===== config.mk =====
export PLATFORM = asap7
export DESIGN_NAME = line_host_arb
export DESIGN_NICKNAME = d
export VERILOG_FILES = /design/src/rtl/line_host_arb.sv
export SDC_FILE = /design/constraint.sdc
export NUM_CORES = 1
export LEC_CHECK = 0
export BUFFER_PORTS_ARGS = -buffer_cell BUFx3_ASAP7_75t_R
export CAP_MARGIN = 25
export CELL_PAD_IN_SITES_DETAIL_PLACEMENT = 1
export CELL_PAD_IN_SITES_GLOBAL_PLACEMENT = 1
export CORE_ASPECT_RATIO = 0.6
export CORE_UTILIZATION = 46
export CORNER = TC
export CTS_BUF_LIST = BUFx8_ASAP7_75t_R BUFx16f_ASAP7_75t_R
export DETAILED_ROUTE_END_ITERATION = 12
export HOLD_SLACK_MARGIN = 15.0
export PLACE_DENSITY_LB_ADDON = 0.15
export REMOVE_ABC_BUFFERS = 1
export SLEW_MARGIN = 15
export SYNTH_ARGS = -nofsm -noshare
export SYNTH_HDL_FRONTEND = slang
export SYNTH_SLANG_ARGS = --single-unit

===== constraint.sdc =====
# times in ps, capacitances in fF
create_clock -name clk -period 910 [get_ports clk]
set_input_delay 45.5 -clock clk [delete_from_list [all_inputs] [get_ports clk]]
set_output_delay 45.5 -clock clk [all_outputs]
set_load 2 [all_outputs]

===== src/rtl/line_host_arb.sv =====
// Two-port round-robin cache-line arbiter that serializes each 128-bit line
// into one 8-beat, 16-bit burst on the DRAM controller host port.
module line_host_arb #(
    parameter logic [31:0] HOST_BASE = 32'h0000_0000
) (
    input  logic         clk,
    input  logic         rst_n,
    input  logic         a_req,
    input  logic         a_rwn,
    input  logic [15:0]  a_addr,
    input  logic [127:0] a_wdata,
    output logic         a_finish,
    input  logic         b_req,
    input  logic         b_rwn,
    input  logic [15:0]  b_addr,
    input  logic [127:0] b_wdata,
    output logic         b_finish,
    output logic [127:0] rdata,
    output logic [1:0]   grant,
    output logic         host_req,
    output logic         host_rwn,
    output logic         host_burst,
    output logic [31:0]  host_addr,
    input  logic         host_ack,
    output logic [1:0]   host_txm,
    output logic [15:0]  host_txd,
    input  logic         host_txd_ack,
    input  logic [15:0]  host_rxd,
    input  logic         host_rxd_vld
);

    typedef enum logic [2:0] {
        S_IDLE,
        S_CMD,
        S_WDATA,
        S_RDATA,
        S_DONE
    } state_t;

    state_t       state_q, state_d;
    logic [2:0]   cnt_q, cnt_d;
    logic [127:0] buf_q, buf_d;
    logic [127:0] rdata_q, rdata_d;
    logic [11:0]  addr_q, addr_d;
    logic         rwn_q, rwn_d;
    logic         own_q, own_d;
    logic         last_q, last_d;
    logic         cool_q, cool_d;
    logic         beat;
    logic         last_beat;
    logic         pick_b;
    logic         unused_addr_bits;

    assign unused_addr_bits = ^{a_addr[3:0], b_addr[3:0]};

    // last_q = 1 means B owned the previous line, so A wins a tie
    assign pick_b    = b_req & (~a_req | ~last_q);
    assign beat      = rwn_q ? host_rxd_vld : host_txd_ack;
    assign last_beat = beat & (cnt_q == 3'd7);

    always_comb begin
        state_d = state_q;
        cnt_d   = cnt_q;
        buf_d   = buf_q;
        rdata_d = rdata_q;
        addr_d  = addr_q;
        rwn_d   = rwn_q;
        own_d   = own_q;
        last_d  = last_q;
        cool_d  = cool_q;
        unique case (state_q)
            S_IDLE: begin
                if (cool_q) begin
                    cool_d = 1'b0;
                end else if (a_req | b_req) begin
                    own_d   = pick_b;
                    rwn_d   = pick_b ? b_rwn : a_rwn;
                    addr_d  = pick_b ? b_addr[15:4] : a_addr[15:4];
                    buf_d   = pick_b ? b_wdata : a_wdata;
                    cnt_d   = 3'd0;
                    state_d = S_CMD;
                end
            end
            S_CMD, S_WDATA, S_RDATA: begin
                if (beat) begin
                    cnt_d = cnt_q + 3'd1;
                    if (rwn_q) begin
                        buf_d[{cnt_q, 4'b0000} +: 16] = host_rxd;
                    end
                end
                if (state_q == S_CMD) begin
                    if (host_ack) begin
                        if (last_beat) state_d = S_DONE;
                        else state_d = rwn_q ? S_RDATA : S_WDATA;
                    end
                end else if (last_beat) begin
                    state_d = S_DONE;
                end
                // publish the line only once all eight beats are in
                if (state_d == S_DONE && rwn_q) begin
                    rdata_d = buf_d;
                end
            end
            S_DONE: begin
                last_d  = own_q;
                cool_d  = 1'b1;
                state_d = S_IDLE;
            end
            default: begin
                state_d = S_IDLE;
            end
        endcase
    end

    always_ff @(posedge clk or negedge rst_n) begin
        if (!rst_n) begin
            state_q <= S_IDLE;
            cnt_q   <= 3'd0;
            buf_q   <= '0;
            rdata_q <= '0;
            addr_q  <= '0;
            rwn_q   <= 1'b1;
            own_q   <= 1'b0;
            last_q  <= 1'b1;
            cool_q  <= 1'b0;
        end else begin
            state_q <= state_d;
            cnt_q   <= cnt_d;
            buf_q   <= buf_d;
            rdata_q <= rdata_d;
            addr_q  <= addr_d;
            rwn_q   <= rwn_d;
            own_q   <= own_d;
            last_q  <= last_d;
            cool_q  <= cool_d;
        end
    end

    assign host_req   = (state_q == S_CMD);
    assign host_rwn   = rwn_q;
    assign host_burst = 1'b1;
    assign host_addr  = {HOST_BASE[31:16], addr_q, 4'b0000};
    assign host_txm   = 2'b00;
    assign host_txd   = buf_q[{cnt_q, 4'b0000} +: 16];
    assign a_finish   = (state_q == S_DONE) & ~own_q;
    assign b_finish   = (state_q == S_DONE) & own_q;
    assign grant      = (state_q == S_IDLE) ? 2'b00 : {own_q, ~own_q};
    assign rdata      = rdata_q;

endmodule


# After elaboration in Yosys (flattened, before gate mapping)
# Index checks and enable logic that the tools add are counted.
classes:
  shift: 3
  bitwise: 10
  n_mux: 25
  n_eq_ne: 9
  n_addsub: 2
  n_reduce_logical: 10
ops:
  columns: ["operator", "n"]
  rows:
  - ["2-to-1 mux 128 bit", 5]
  - ["one-hot mux 128 bit (2 select lines)", 1]
  - ["bitwise mux 128 bit", 1]
  - ["variable shift 16 x 9 -> 128 bit (first input constant)", 1]
  - ["variable part select 128 x 8 -> 16 bit", 1]
  - ["variable part select 16 x 9 -> 128 bit", 1]
  - ["2-to-1 mux 3 bit", 10]
  - ["2-to-1 mux 12 bit", 1]
  - ["one-hot mux 3 bit (2 select lines)", 2]
  - ["equality test 3 bit (second input constant)", 3]
  - ["negator 7 -> 9 bit", 1]
  - ["equality test 3 x 2 -> 1 bit (second input constant)", 2]
  - ["inequality test 2 bit (second input constant)", 3]
  - ["AND reduction 3 bit", 2]
  - ["AND 1 bit", 4]
  - ["inverter 1 bit", 4]
  - ["AND reduction 2 bit", 2]
  - ["AND reduction 4 bit", 1]
  - ["nonzero test 2 bit", 2]
  - ["adder 3 x 1 -> 3 bit (second input constant)", 1]
  - ["equality test 3 x 1 -> 1 bit (second input constant)", 1]
  - ["zero test 3 bit", 1]
  - ["2-to-1 mux 1 bit", 3]
  - ["OR reduction 3 bit", 1]
  - ["other kinds (4)", 5]
totals:
  reg_bits: 278
  wordCells: 68
  out_inout_bits: 185
  inputBits: 313

# Logic depth before layout (Yosys ltp)
# Gate-level depths: netlist of the first run.
depth:
  depth_word: 9
  depth_mapped: 8

# Worst setup path after synthesis of the first run
# No wires, ideal clock.
synth_timing:
  kind: "register -> register"
  from: "register state_q[1]"
  to: "register rdata_q[100] (netlist: rdata[100])"
  stages_incl_launch_ff: 8
  slack_ps: 610.7
  arrival_time_ps: 275.3
  path_cell_list: "DFFASRHQNx1 > NAND2x2 > NAND2x2 > OR5x1 > BUFx3 > BUFx4f > BUFx3 > AOI21x1"
synth_between:
  elab_chain_cells: 6
  elab_cells_between_ends: 11
  classes_between: "eq/ne (4); mux (4); reduce/logical (3)"
synth_rtl:
  columns: ["element", "line", "text"]
  rows:
  - ["start, declared", "40", "state_t state_q, state_d;"]
  - ["start signal, assigned", "127", "state_q <= state_d;"]
  - ["equality test 3 x 1 -> 1 bit, or another cell as far along", "71, 91", null]
  - ["2-to-1 mux 3 bit", "91", "if (state_q == S_CMD) begin"]
  - ["2-to-1 mux 3 bit", "71", "unique case (state_q)"]
  - ["equality test 3 bit", "100", "if (state_d == S_DONE && rwn_q) begin"]
  - ["logical AND 1 bit", "100", null]
  - ["AND reduction 2 bit (no line) *", null, null]
  - ["end signal, assigned", "130", "rdata_q <= rdata_d;"]
  - ["end, declared", "43", "logic [127:0] rdata_q, rdata_d;"]
# Mark *: on every way between the ends. The rest lies on a longest branch, timed or not. The select of a mux whose other input is x is not followed.
# A chain may end at the register's enable or synchronous reset.

# Worst setup path in the final report of the first run
layout_timing:
  from: "register cnt_q[2]"
  to: "register rdata_q[84] (netlist: rdata[84])"
layout_between:
  elab_chain_cells: 9
  elab_cells_between_ends: 16
  classes_between: "add/sub (1); eq/ne (2); shift (2); mux (8); bitwise (1); reduce/logical (2)"
layout_rtl:
  columns: ["element", "line", "text"]
  rows:
  - ["start, declared", "41", "logic [2:0] cnt_q, cnt_d;"]
  - ["start signal, assigned", "128", "cnt_q <= cnt_d;"]
  - ["branches (longest 9 deep; another with negator 7 -> 9 bit)", null, null]
# Parallel ways; which one is timed is not known. The select of a mux whose other input is x is not followed.

==> summary.txt, run 1 <==
Global Route Usage Sum -> 15.2%
Worst setup margin -> 279 ps
Seq/Total Area, Yosys -> 41.6%
Synth Cell Area -> 253 sq um
Nature of the critical path endpoint -> flip-flop
Most frequent cells in the layout -> 483 x BUFx3, 298 x INVx1, 279 x TIEHIx1
Crit path kind -> flip-flop to flip-flop
Clk root buf -> BUFx8
1st-pass router iterations -> 4
Synthesis Warnings -> 1
Storage cell area -> 105 sq um
Die W -> 32.3 um
Layout cell share with drive strength beyond 1 -> 48.7%
Number of global-route vias before repair -> 21200
Synth Area per Inst -> 0.135 sq um
CTS tree -> built
Synth-to-layout area growth -> 26.4%
Number of synthesized register bits -> 278
# rows -> 67
# nets final -> 2999
Chip height -> 20.2 um
TritonCTS buffer count -> 16
Maxcap violations -> 0
Wire per inst -> 2.95 um
F_max -> 1580 MHz
Place WS -> 321 ps
Hold Crit Class -> input port to flip-flop
ANT cells -> 0
Routed WL -> 8440 um
RSZ-0062 raised after global routing -> no
Power Density -> 6290 mW/mm^2
Clock transition at path regs -> 24 ps
Core area -> 547 sq um
DP HPWL -> 5760 um
Fin crit period -> 631 ps
Fillers -> 4152
Cell count after synthesis -> 1877
Worst setup SP type -> flip-flop
WP data required -> 969 ps
LEAKAGE -> 260 nW
Largest net degree at the start of global routing -> 148
Antenna-violating nets left -> 0
TritonCTS Sinks -> 278
Multi-input logic area -> 120 sq um
Global-route wire length before repair -> 12300 um
Routability Congestion -> 0.586
Number of DRC markers in iteration 0 -> 665
Total grt overflow -> 0
Maximum buffer depth of the clock tree -> 3
Part of the cycle the worst path needs -> 69.3%
Status -> complete, no violations
Top cells by area, synth -> DFFASRHQNx1 42%, AND2x2 6.9%, AO21x1 5.8%
Final Setup Violations -> 0
Ports -> 498
CP Max Fanout -> 75
Commonest non-fill, non-tap cell in the layout -> BUFx3
Hold Vio Cnt, Final -> 0
Die area -> 651 sq um
Skew final -> 11.9 ps
Clock latency on the worst-skew pair -> 90 ps
Slew headroom -> 19.4%
Slew Viols, Final -> 0
Worst Max-Slew Pin Slew -> 258 ps
Largest area contributor in the netlist -> DFFASRHQNx1
Post-synth top area share -> 41.6%
Synth unique cells -> 38
Htree depth -> 1
Max VDD drop -> 0.00202 V
Via density per instance -> 7.84
Main synth FF type -> DFFASRHQNx1
Initial Util -> 46.3%
DRC viols -> 0
WP data arrival -> 690 ps
Fin Setup TNS -> 0 ps
Port Buf Inserts -> 466
Asr flop ratio synth -> 100%
Vias -> 22500
-- cell usage after synthesis (5+ instances only) --
cell type      n
AND3x1        14
NOR2x1        20
OA21x2       110
INVx1        292
OA222x2       48
AOI221x1       6
AND4x1         7
OR2x2         40
AOI21x1       90
NAND2x1      150
AO222x2       61
BUFx2        135
OA22x2        30
DFFASRHQNx1  278
BUFx6f        14
AND2x2       201
BUFx3         26
OA211x2      119
AO221x1       15
OR3x1         24
OAI21x1        5
AO21x1       167
-- metal layers --
| metal | up-vias | track usage, % | wire [um] |
|---|---|---|---|
| M1 | 7723 | - | - |
| M2 | 12300 | 34.3 | 2730 |
| M3 | 1970 | 31.6 | 4120 |
| M4 | 445 | 3.78 | 1130 |
| M5 | 2 | 4.35 | 461 |
| M6 | 2 | 0 | 0 |
| M7 | - | 0 | 2 |
-- through the flow --
step	hold WS (ps)	utilization, %	power, mW	area [sq um]	instances
after floorplan	18.8	-	1.39	251	1996
after global placement	57.9	54.7	1.70	299	2651
after detailed placement	58.1	54.7	1.72	299	2651
after CTS	15.0	58.1	2.01	318	2853
after global routing	15.7	58.5	2.07	320	2863
final	17.2	58.5	2.02	320	2863
-- layout make-up --
type	instances	area share, %
inverters	295	4.05
multi-input cells	1122	37.4
tie cells	301	4.11
flip-flops and latches	278	32.9
well taps	168	1.53
repair buffers	672	18.2
clock inverters	6	0.0820
clock buffers	21	1.78
-- kinds of logic after synthesis --
family	Yosys count	share of synthesized area, %
buffers and inverters	475	11.1
flip-flops	278	41.6
AND/OR/NAND/NOR	468	16.4
AO/OA/AOI/OAI	654	30.8
other	2	0.0345
-- report_power, final --
part           total (mW)  internal (mW)  switching [mW]
combinational        1.04          0.556           0.484
sequential          0.714          0.584           0.130
clock               0.261          0.133           0.128
total                2.02           1.27           0.743
-- repair_timing --
item	in CTS	in global routing
hold buffers	175	3
endpoints found under the setup margin	0	0
endpoints found under the hold margin	236	2
setup buffers	0	0
-- flip-flops by register name, indices dropped and copies added (netlist names) --
| name | flops |
|---|---|
| last_q | 1 |
| cnt_q | 3 |
| state_q | 3 |
| buf_q | 128 |
| host_rwn | 1 |
| own_q | 1 |
| rdata | 128 |
| addr_q | 12 |
| cool_q | 1 |
-- critical path, cell delays in order, from the launching register on --
cell,delay [ps]
DFFASRHQNx1,139
INVx1,113
AND2x2,59
AND5x2,58
BUFx3,78
OA211x2,91
AOI21x1,15
-- final timing paths --
kind / from / to / slack, ps / depth (start not counted)
max: cnt_q[2] / rdata[84] / 279 / 6
min: b_wdata[7] / buf_q[7] / 17 / 4
max reg2reg: cnt_q[2] / rdata[84] / 279 / 6
min reg2reg: rdata[80] / rdata[80] / 57 / 1
max in group asynchronous: rst_n / last_q / 748 / 5
min in group asynchronous: rst_n / host_rwn / 34 / 5
Power figures use the tool's default switching activity.
==> inputs of run 2 (changes only) <==
Settings changed: ABC_AREA from default to 1, CORE_UTILIZATION 46 to 45.
Clock period 910 ps to 590 ps, I/O delays scaled along.
==> run 2 against run 1 <==
Net effect: the flow now finishes with violations (slew limit); power grew 110%; clock skew shrank 1.5 ps; global-route usage shrank 0.15 points; sequential share of layout area shrank 9.3 points; setup slack lost 210 ps; register-to-register slack lost 170 ps; sequential power grew 28%; critical path depth is the same; core utilization grew 2.6 points; synthesized cell count grew 40%; largest cell class unchanged.
==> summary.txt, run 2 <==
Status -> complete, but fails checks
Failing checks -> slew limit
Maxcap violations -> 0
Chip height -> 23.1 um
Post-synth top area share -> 31.5%
Clock latency on the worst-skew pair -> 89 ps
F_max -> 1930 MHz
Htree depth -> 1
LEAKAGE -> 339 nW
Multi-input logic area -> 192 sq um
Layout cell share with drive strength beyond 1 -> 36.4%
Crit path kind -> flip-flop to output port
1st-pass router iterations -> 5
Antenna-violating nets left -> 0
Nature of the critical path endpoint -> output port
Die area -> 860 sq um
TritonCTS buffer count -> 17
Slew Viols, Final -> 6
Synth Cell Area -> 335 sq um
Main synth FF type -> DFFASRHQNx1
CTS tree -> built
DRC viols -> 0
CP peak stage delay -> 90 ps
Part of the cycle the worst path needs -> 87.9%
Maximum buffer depth of the clock tree -> 3
Worst setup SP type -> flip-flop
# nets final -> 4358
Largest family of logic cells by synthesized area -> simple AND/OR/NAND/NOR gates
Synth unique cells -> 31
Cell count after synthesis -> 2629
ANT cells -> 0
Number of synthesized register bits -> 278
Worst hold start -> host_rxd[6]
Final Setup Violations -> 0
Most frequent cells in the layout -> 811 x BUFx2, 504 x BUFx3, 419 x OAI21x1
Largest net degree at the start of global routing -> 92
Post-synthesis xor/xnor area fraction -> 0%
Global Route Usage Sum -> 15.0%
Clock transition at path regs -> 18 ps
Crit path cell chain -> AND2x2, BUFx6f, AO22x1, OAI21x1, NAND2x1, BUFx3
Place WS -> 161 ps
Skew final -> 10.4 ps
Initial Util -> 45.8%
Buf/Inv on CP -> 2
Number of DRC markers in iteration 0 -> 413
Hold Crit Class -> input port to flip-flop
Post-synthesis compound-gate area fraction -> 23.8%
RSZ-0062 raised after global routing -> no
Worst setup margin -> 71.3 ps
Seq/Total Area, Yosys -> 31.5%
Largest area contributor in the netlist -> DFFASRHQNx1
Via density per instance -> 7.12
Clk root buf -> BUFx8
Post-synthesis simple-gate area fraction -> 33.6%
Routed WL -> 11300 um
Adder-Cell Fraction of Synth Area -> 0%
Fin crit period -> 519 ps
CP startpoint -> cnt_q[1]
Hold Vio Cnt, Final -> 0
Synth Area per Inst -> 0.127 sq um
Worst Max-Slew Pin Slew -> 322 ps
WP data arrival -> 489 ps
CP Max Fanout -> 40
Fillers -> 5803
Top-count cell post-synth -> OAI21x1
Vias -> 30200
Top post-synthesis cells by count -> 419 x OAI21x1, 378 x NOR2x1, 375 x NAND2x1
Total grt overflow -> 0
Slew headroom -> -0.540%
Power Density -> 9310 mW/mm^2
Slowest-stage cell, CP -> DFFASRHQNx1
Wire per inst -> 2.67 um
Total power -> 4.16 mW
Synthesis Warnings -> 1
Asr flop ratio synth -> 100%
Top cells by area, synth -> DFFASRHQNx1 31%, OAI21x1 15%, NOR2x1 9.9%
Routability Congestion -> 0.571
Max VDD drop -> 0.00575 V
Port Buf Inserts -> 466
Ports -> 498
DP HPWL -> 6770 um
Number of global-route vias before repair -> 29100
Routed M3 length -> 5770 um
M4 WL -> 1300 um
Wl on M2 -> 3820 um
Synth-to-layout area growth -> 33.4%
WP data required -> 561 ps
# rows -> 77
TritonCTS Sinks -> 278
Core area -> 731 sq um
Storage cell area -> 105 sq um
CP delay by family, top -> simple AND/OR/NAND/NOR gates
Die W -> 37.2 um
R2R Path Start -> state_q[0]
Global-route wire length before repair -> 16300 um
Commonest non-fill, non-tap cell in the layout -> BUFx2
run 2: logic make-up (layout without fill, tap and decap cells):
logic type / count (synthesis) / count (layout)
flip-flops: 278 / 278
AO/OA/AOI/OAI: 679 / 679
other: 2 / 301
buffers and inverters: 611 / 1736
AND/OR/NAND/NOR: 1059 / 1059
run 2: worst reg2reg max path, delay by kind of cell, from the launching register on:
| family | cells | stage delay [ps] |
|---|---|---|
| buffers and inverters | 4 | 211 |
| and+or+nand+nor | 4 | 129 |
| DFF | 1 | 84 |
| AOI/OAI and AO/OA | 1 | 33 |
run 2: path summary, 6_finish.rpt:
path / end / slack, ps / cells past startpoint
max: host_txd[6] / 71 / 6
min: rdata[70] / 15 / 5
max reg2reg: buf_q[75] / 114 / 9
min reg2reg: cool_q / 61 / 1
max in group asynchronous: host_rwn / 443 / 5
min in group asynchronous: buf_q[61] / 18 / 5
run 2: power breakdown:
part | internal, mW | leakage (nW) | switching (mW)
logic | 1.08 | 283 | 1.74
registers | 0.804 | 46.2 | 0.110
clock network | 0.212 | 9.46 | 0.211
run 2: timing repair:
item                      CTS  global route
hold buffers              691           121
hold endpoints to repair  359           120
setup buffers               0             0
run 2: per-layer routing:
| metal | track usage [%] | share of wire, % | vias up |
|---|---|---|---|
| M7 | 0 | 0 | - |
| M6 | 0 | 0.062 | 0 |
| M5 | 3.24 | 4.0 | 6 |
| M4 | 3.84 | 11 | 441 |
| M3 | 32.0 | 51 | 2176 |
| M2 | 33.8 | 34 | 16800 |
| M1 | - | - | 10800 |
run 2: final cells by class:
type / instances / area share (%)
multi-input combinational: 1738 / 43.1
timing repair buffer: 1342 / 24.1
sequential: 278 / 23.6
inverter: 367 / 3.67
tie: 301 / 2.95
clock buffer: 22 / 1.32
tap: 193 / 1.26
clock inverter: 5 / 0.0816
run 2: through the flow:
step,instance area (sq um),hold slack [ps],setup TNS (ps),std cells,util [%]
2_1_floorplan,327,2.83,-459505,2684,-
3_3_place_gp,381,45.5,0,3407,52.1
3_5_place_dp,381,43.6,0,3407,52.1
4_1_cts,438,-30.1,0,4125,59.9
5_1_grt,447,16.2,0,4246,61.1
6_report,447,15.0,0,4246,61.1
==> inputs of run 3 (changes only) <==
Settings changed: CORE_ASPECT_RATIO 0.6 to 1.2, CTS_CLUSTER_DIAMETER from default to 8.
==> run 3 against run 2 <==
Net effect: the run still ends with slew limit unresolved; cell count grew 1.8%; via count up 0.50%; sequential cell count is the same; setup slack got worse by 6.0 ps; cell area grew 1.9%; global-route usage grew 0.16 points; power increased by 4.0%; clock power is 36% higher; critical path type unchanged; largest power group unchanged; highest routed layer unchanged.
==> summary.txt, run 3 (synthesis results as in run 2) <==
Number of global-route vias before repair -> 29200
Vias -> 30400
ANT cells -> 0
Part of the cycle the worst path needs -> 88.9%
Hold buffers post-CTS -> 696
Port Buf Inserts -> 466
WP data arrival -> 495 ps
Post-CTS Setup Bufs -> 0
Crit path cell chain -> BUFx6f, INVx4, BUFx6f, BUFx3
Ports -> 498
Skew final -> 11.9 ps
Comb power frac -> 65.6%
CP Max Fanout -> 63
Crit path kind -> flip-flop to output port
Final non-filler cell area -> 455 sq um
Status -> complete, but fails checks
DP HPWL -> 6570 um
Die W -> 26.9 um
Slowest-stage cell, CP -> INVx4
CP delay by family, top -> buffers and inverters
Slew headroom -> -52.3%
Layout cell share with drive strength beyond 1 -> 37.1%
Initial Util -> 45.4%
CP peak stage delay -> 101 ps
Multi-input logic area -> 192 sq um
Clk root buf -> BUFx8
F_max -> 1910 MHz
# rows -> 110
RSZ-0062 raised after global routing -> no
Largest net degree at the start of global routing -> 114
Fillers -> 5846
Routability Congestion -> 0.569
Fin crit period -> 525 ps
LEAKAGE -> 346 nW
Buf/Inv on CP -> 4
Hold Crit Class -> input port to flip-flop
Worst Max-Slew Pin Slew -> 487 ps
Sequential share of power -> 21.1%
TritonCTS buffer count -> 25
Clock latency on the worst-skew pair -> 100 ps
Failing checks -> slew limit
Storage cell area -> 105 sq um
1st-pass router iterations -> 4
Global-route wire length before repair -> 16400 um
CTS tree -> built
Power Density -> 9490 mW/mm^2
Worst hold slack -> 16.3 ps
Routed WL -> 11600 um
Synth-to-layout area growth -> 36.0%
WP data required -> 561 ps
Via density per instance -> 7.03
Clock transition at path regs -> 16 ps
Hold Vio Cnt, Final -> 0
# nets final -> 4396
Internal -> 2.20 mW
Antenna-violating nets left -> 0
TritonCTS Sinks -> 278
Number of DRC markers in iteration 0 -> 381
DRC viols -> 0
Maxcap violations -> 0
Maximum buffer depth of the clock tree -> 3
Commonest non-fill, non-tap cell in the layout -> BUFx2
Sw Pwr -> 2.12 mW
Wire per inst -> 2.69 um
Clk network pwr share -> 13.3%
Global Route Usage Sum -> 15.2%
Final Setup Violations -> 0
Worst setup SP type -> flip-flop
Area of placed instances -> 381 sq um
Max VDD drop -> 0.00499 V
CP most frequent cell -> BUFx6f
Nature of the critical path endpoint -> output port
Core area -> 738 sq um
Total grt overflow -> 0
Most frequent cells in the layout -> 855 x BUFx2, 489 x BUFx3, 419 x OAI21x1
Fin Setup TNS -> 0 ps
Sw Ratio -> 49.2%
Chip height -> 31.9 um
Die area -> 857 sq um
Slew Viols, Final -> 78
Htree depth -> 1
run 3: power groups by stage:
stage / clock [mW] / combinational (mW) / sequential [mW]
after floorplan: 0 / 1.79 / 0.950
after global placement: 0 / 2.31 / 0.916
after detailed placement: 0 / 2.34 / 0.921
after CTS: 0.578 / 2.71 / 0.911
after global routing: 0.596 / 2.95 / 0.923
final: 0.576 / 2.83 / 0.913
run 3: path summary, 6_finish.rpt:
path                       startpoint    endpoint  slack (ps)  cells after the start
setup / recovery             host_rwn    host_rwn          65                      4
hold / removal               host_ack  state_q[0]          16                      7
setup reg to reg             host_rwn   buf_q[18]          91                      9
hold reg to reg                cool_q      cool_q          62                      1
max in group asynchronous       rst_n   buf_q[49]         424                      5
min in group asynchronous       rst_n   rdata[48]          22                      6
run 3: worst register-to-register path, stage by stage (launching register included):
cell	delay (ps)
DFFASRHQNx1	63
BUFx6f	71
INVx4	99
NAND3x2	54
BUFx10	44
NOR3x1	67
NOR2x1	26
NOR2x1	17
NOR2x1	16
BUFx2	19
run 3: per-layer routing:
layer,part of all wire (%),wire length [um],up-vias,global-route usage (%)
M2,32,3770,17100,31.8
M3,54,6230,1987,34.5
M5,3.8,436,6,3.24
M7,0,0,-,0
M4,10,1190,374,3.53
M1,-,-,10900,-
M6,0.017,2,0,0
run 3: area by class of cell:
type	count	share of cell area [%]
tie cells	301	2.89
flip-flops and latches	278	23.1
clock inverters	19	0.890
repair buffers	1372	24.1
inverters	367	3.60
multi-input cells	1738	42.2
well taps	220	1.41
clock buffers	26	1.70
run 3: through the flow:
| step | util (%) | total power [mW] | std cells | setup slack (ps) |
|---|---|---|---|---|
| floorplan | - | 2.74 | 2684 | -2109 |
| global placement | 51.6 | 3.23 | 3420 | 132 |
| detailed placement | 51.6 | 3.26 | 3420 | 129 |
| CTS | 60.1 | 4.20 | 4161 | 69.0 |
| global route | 61.7 | 4.46 | 4321 | 50.4 |
| finish | 61.7 | 4.32 | 4321 | 65.3 |
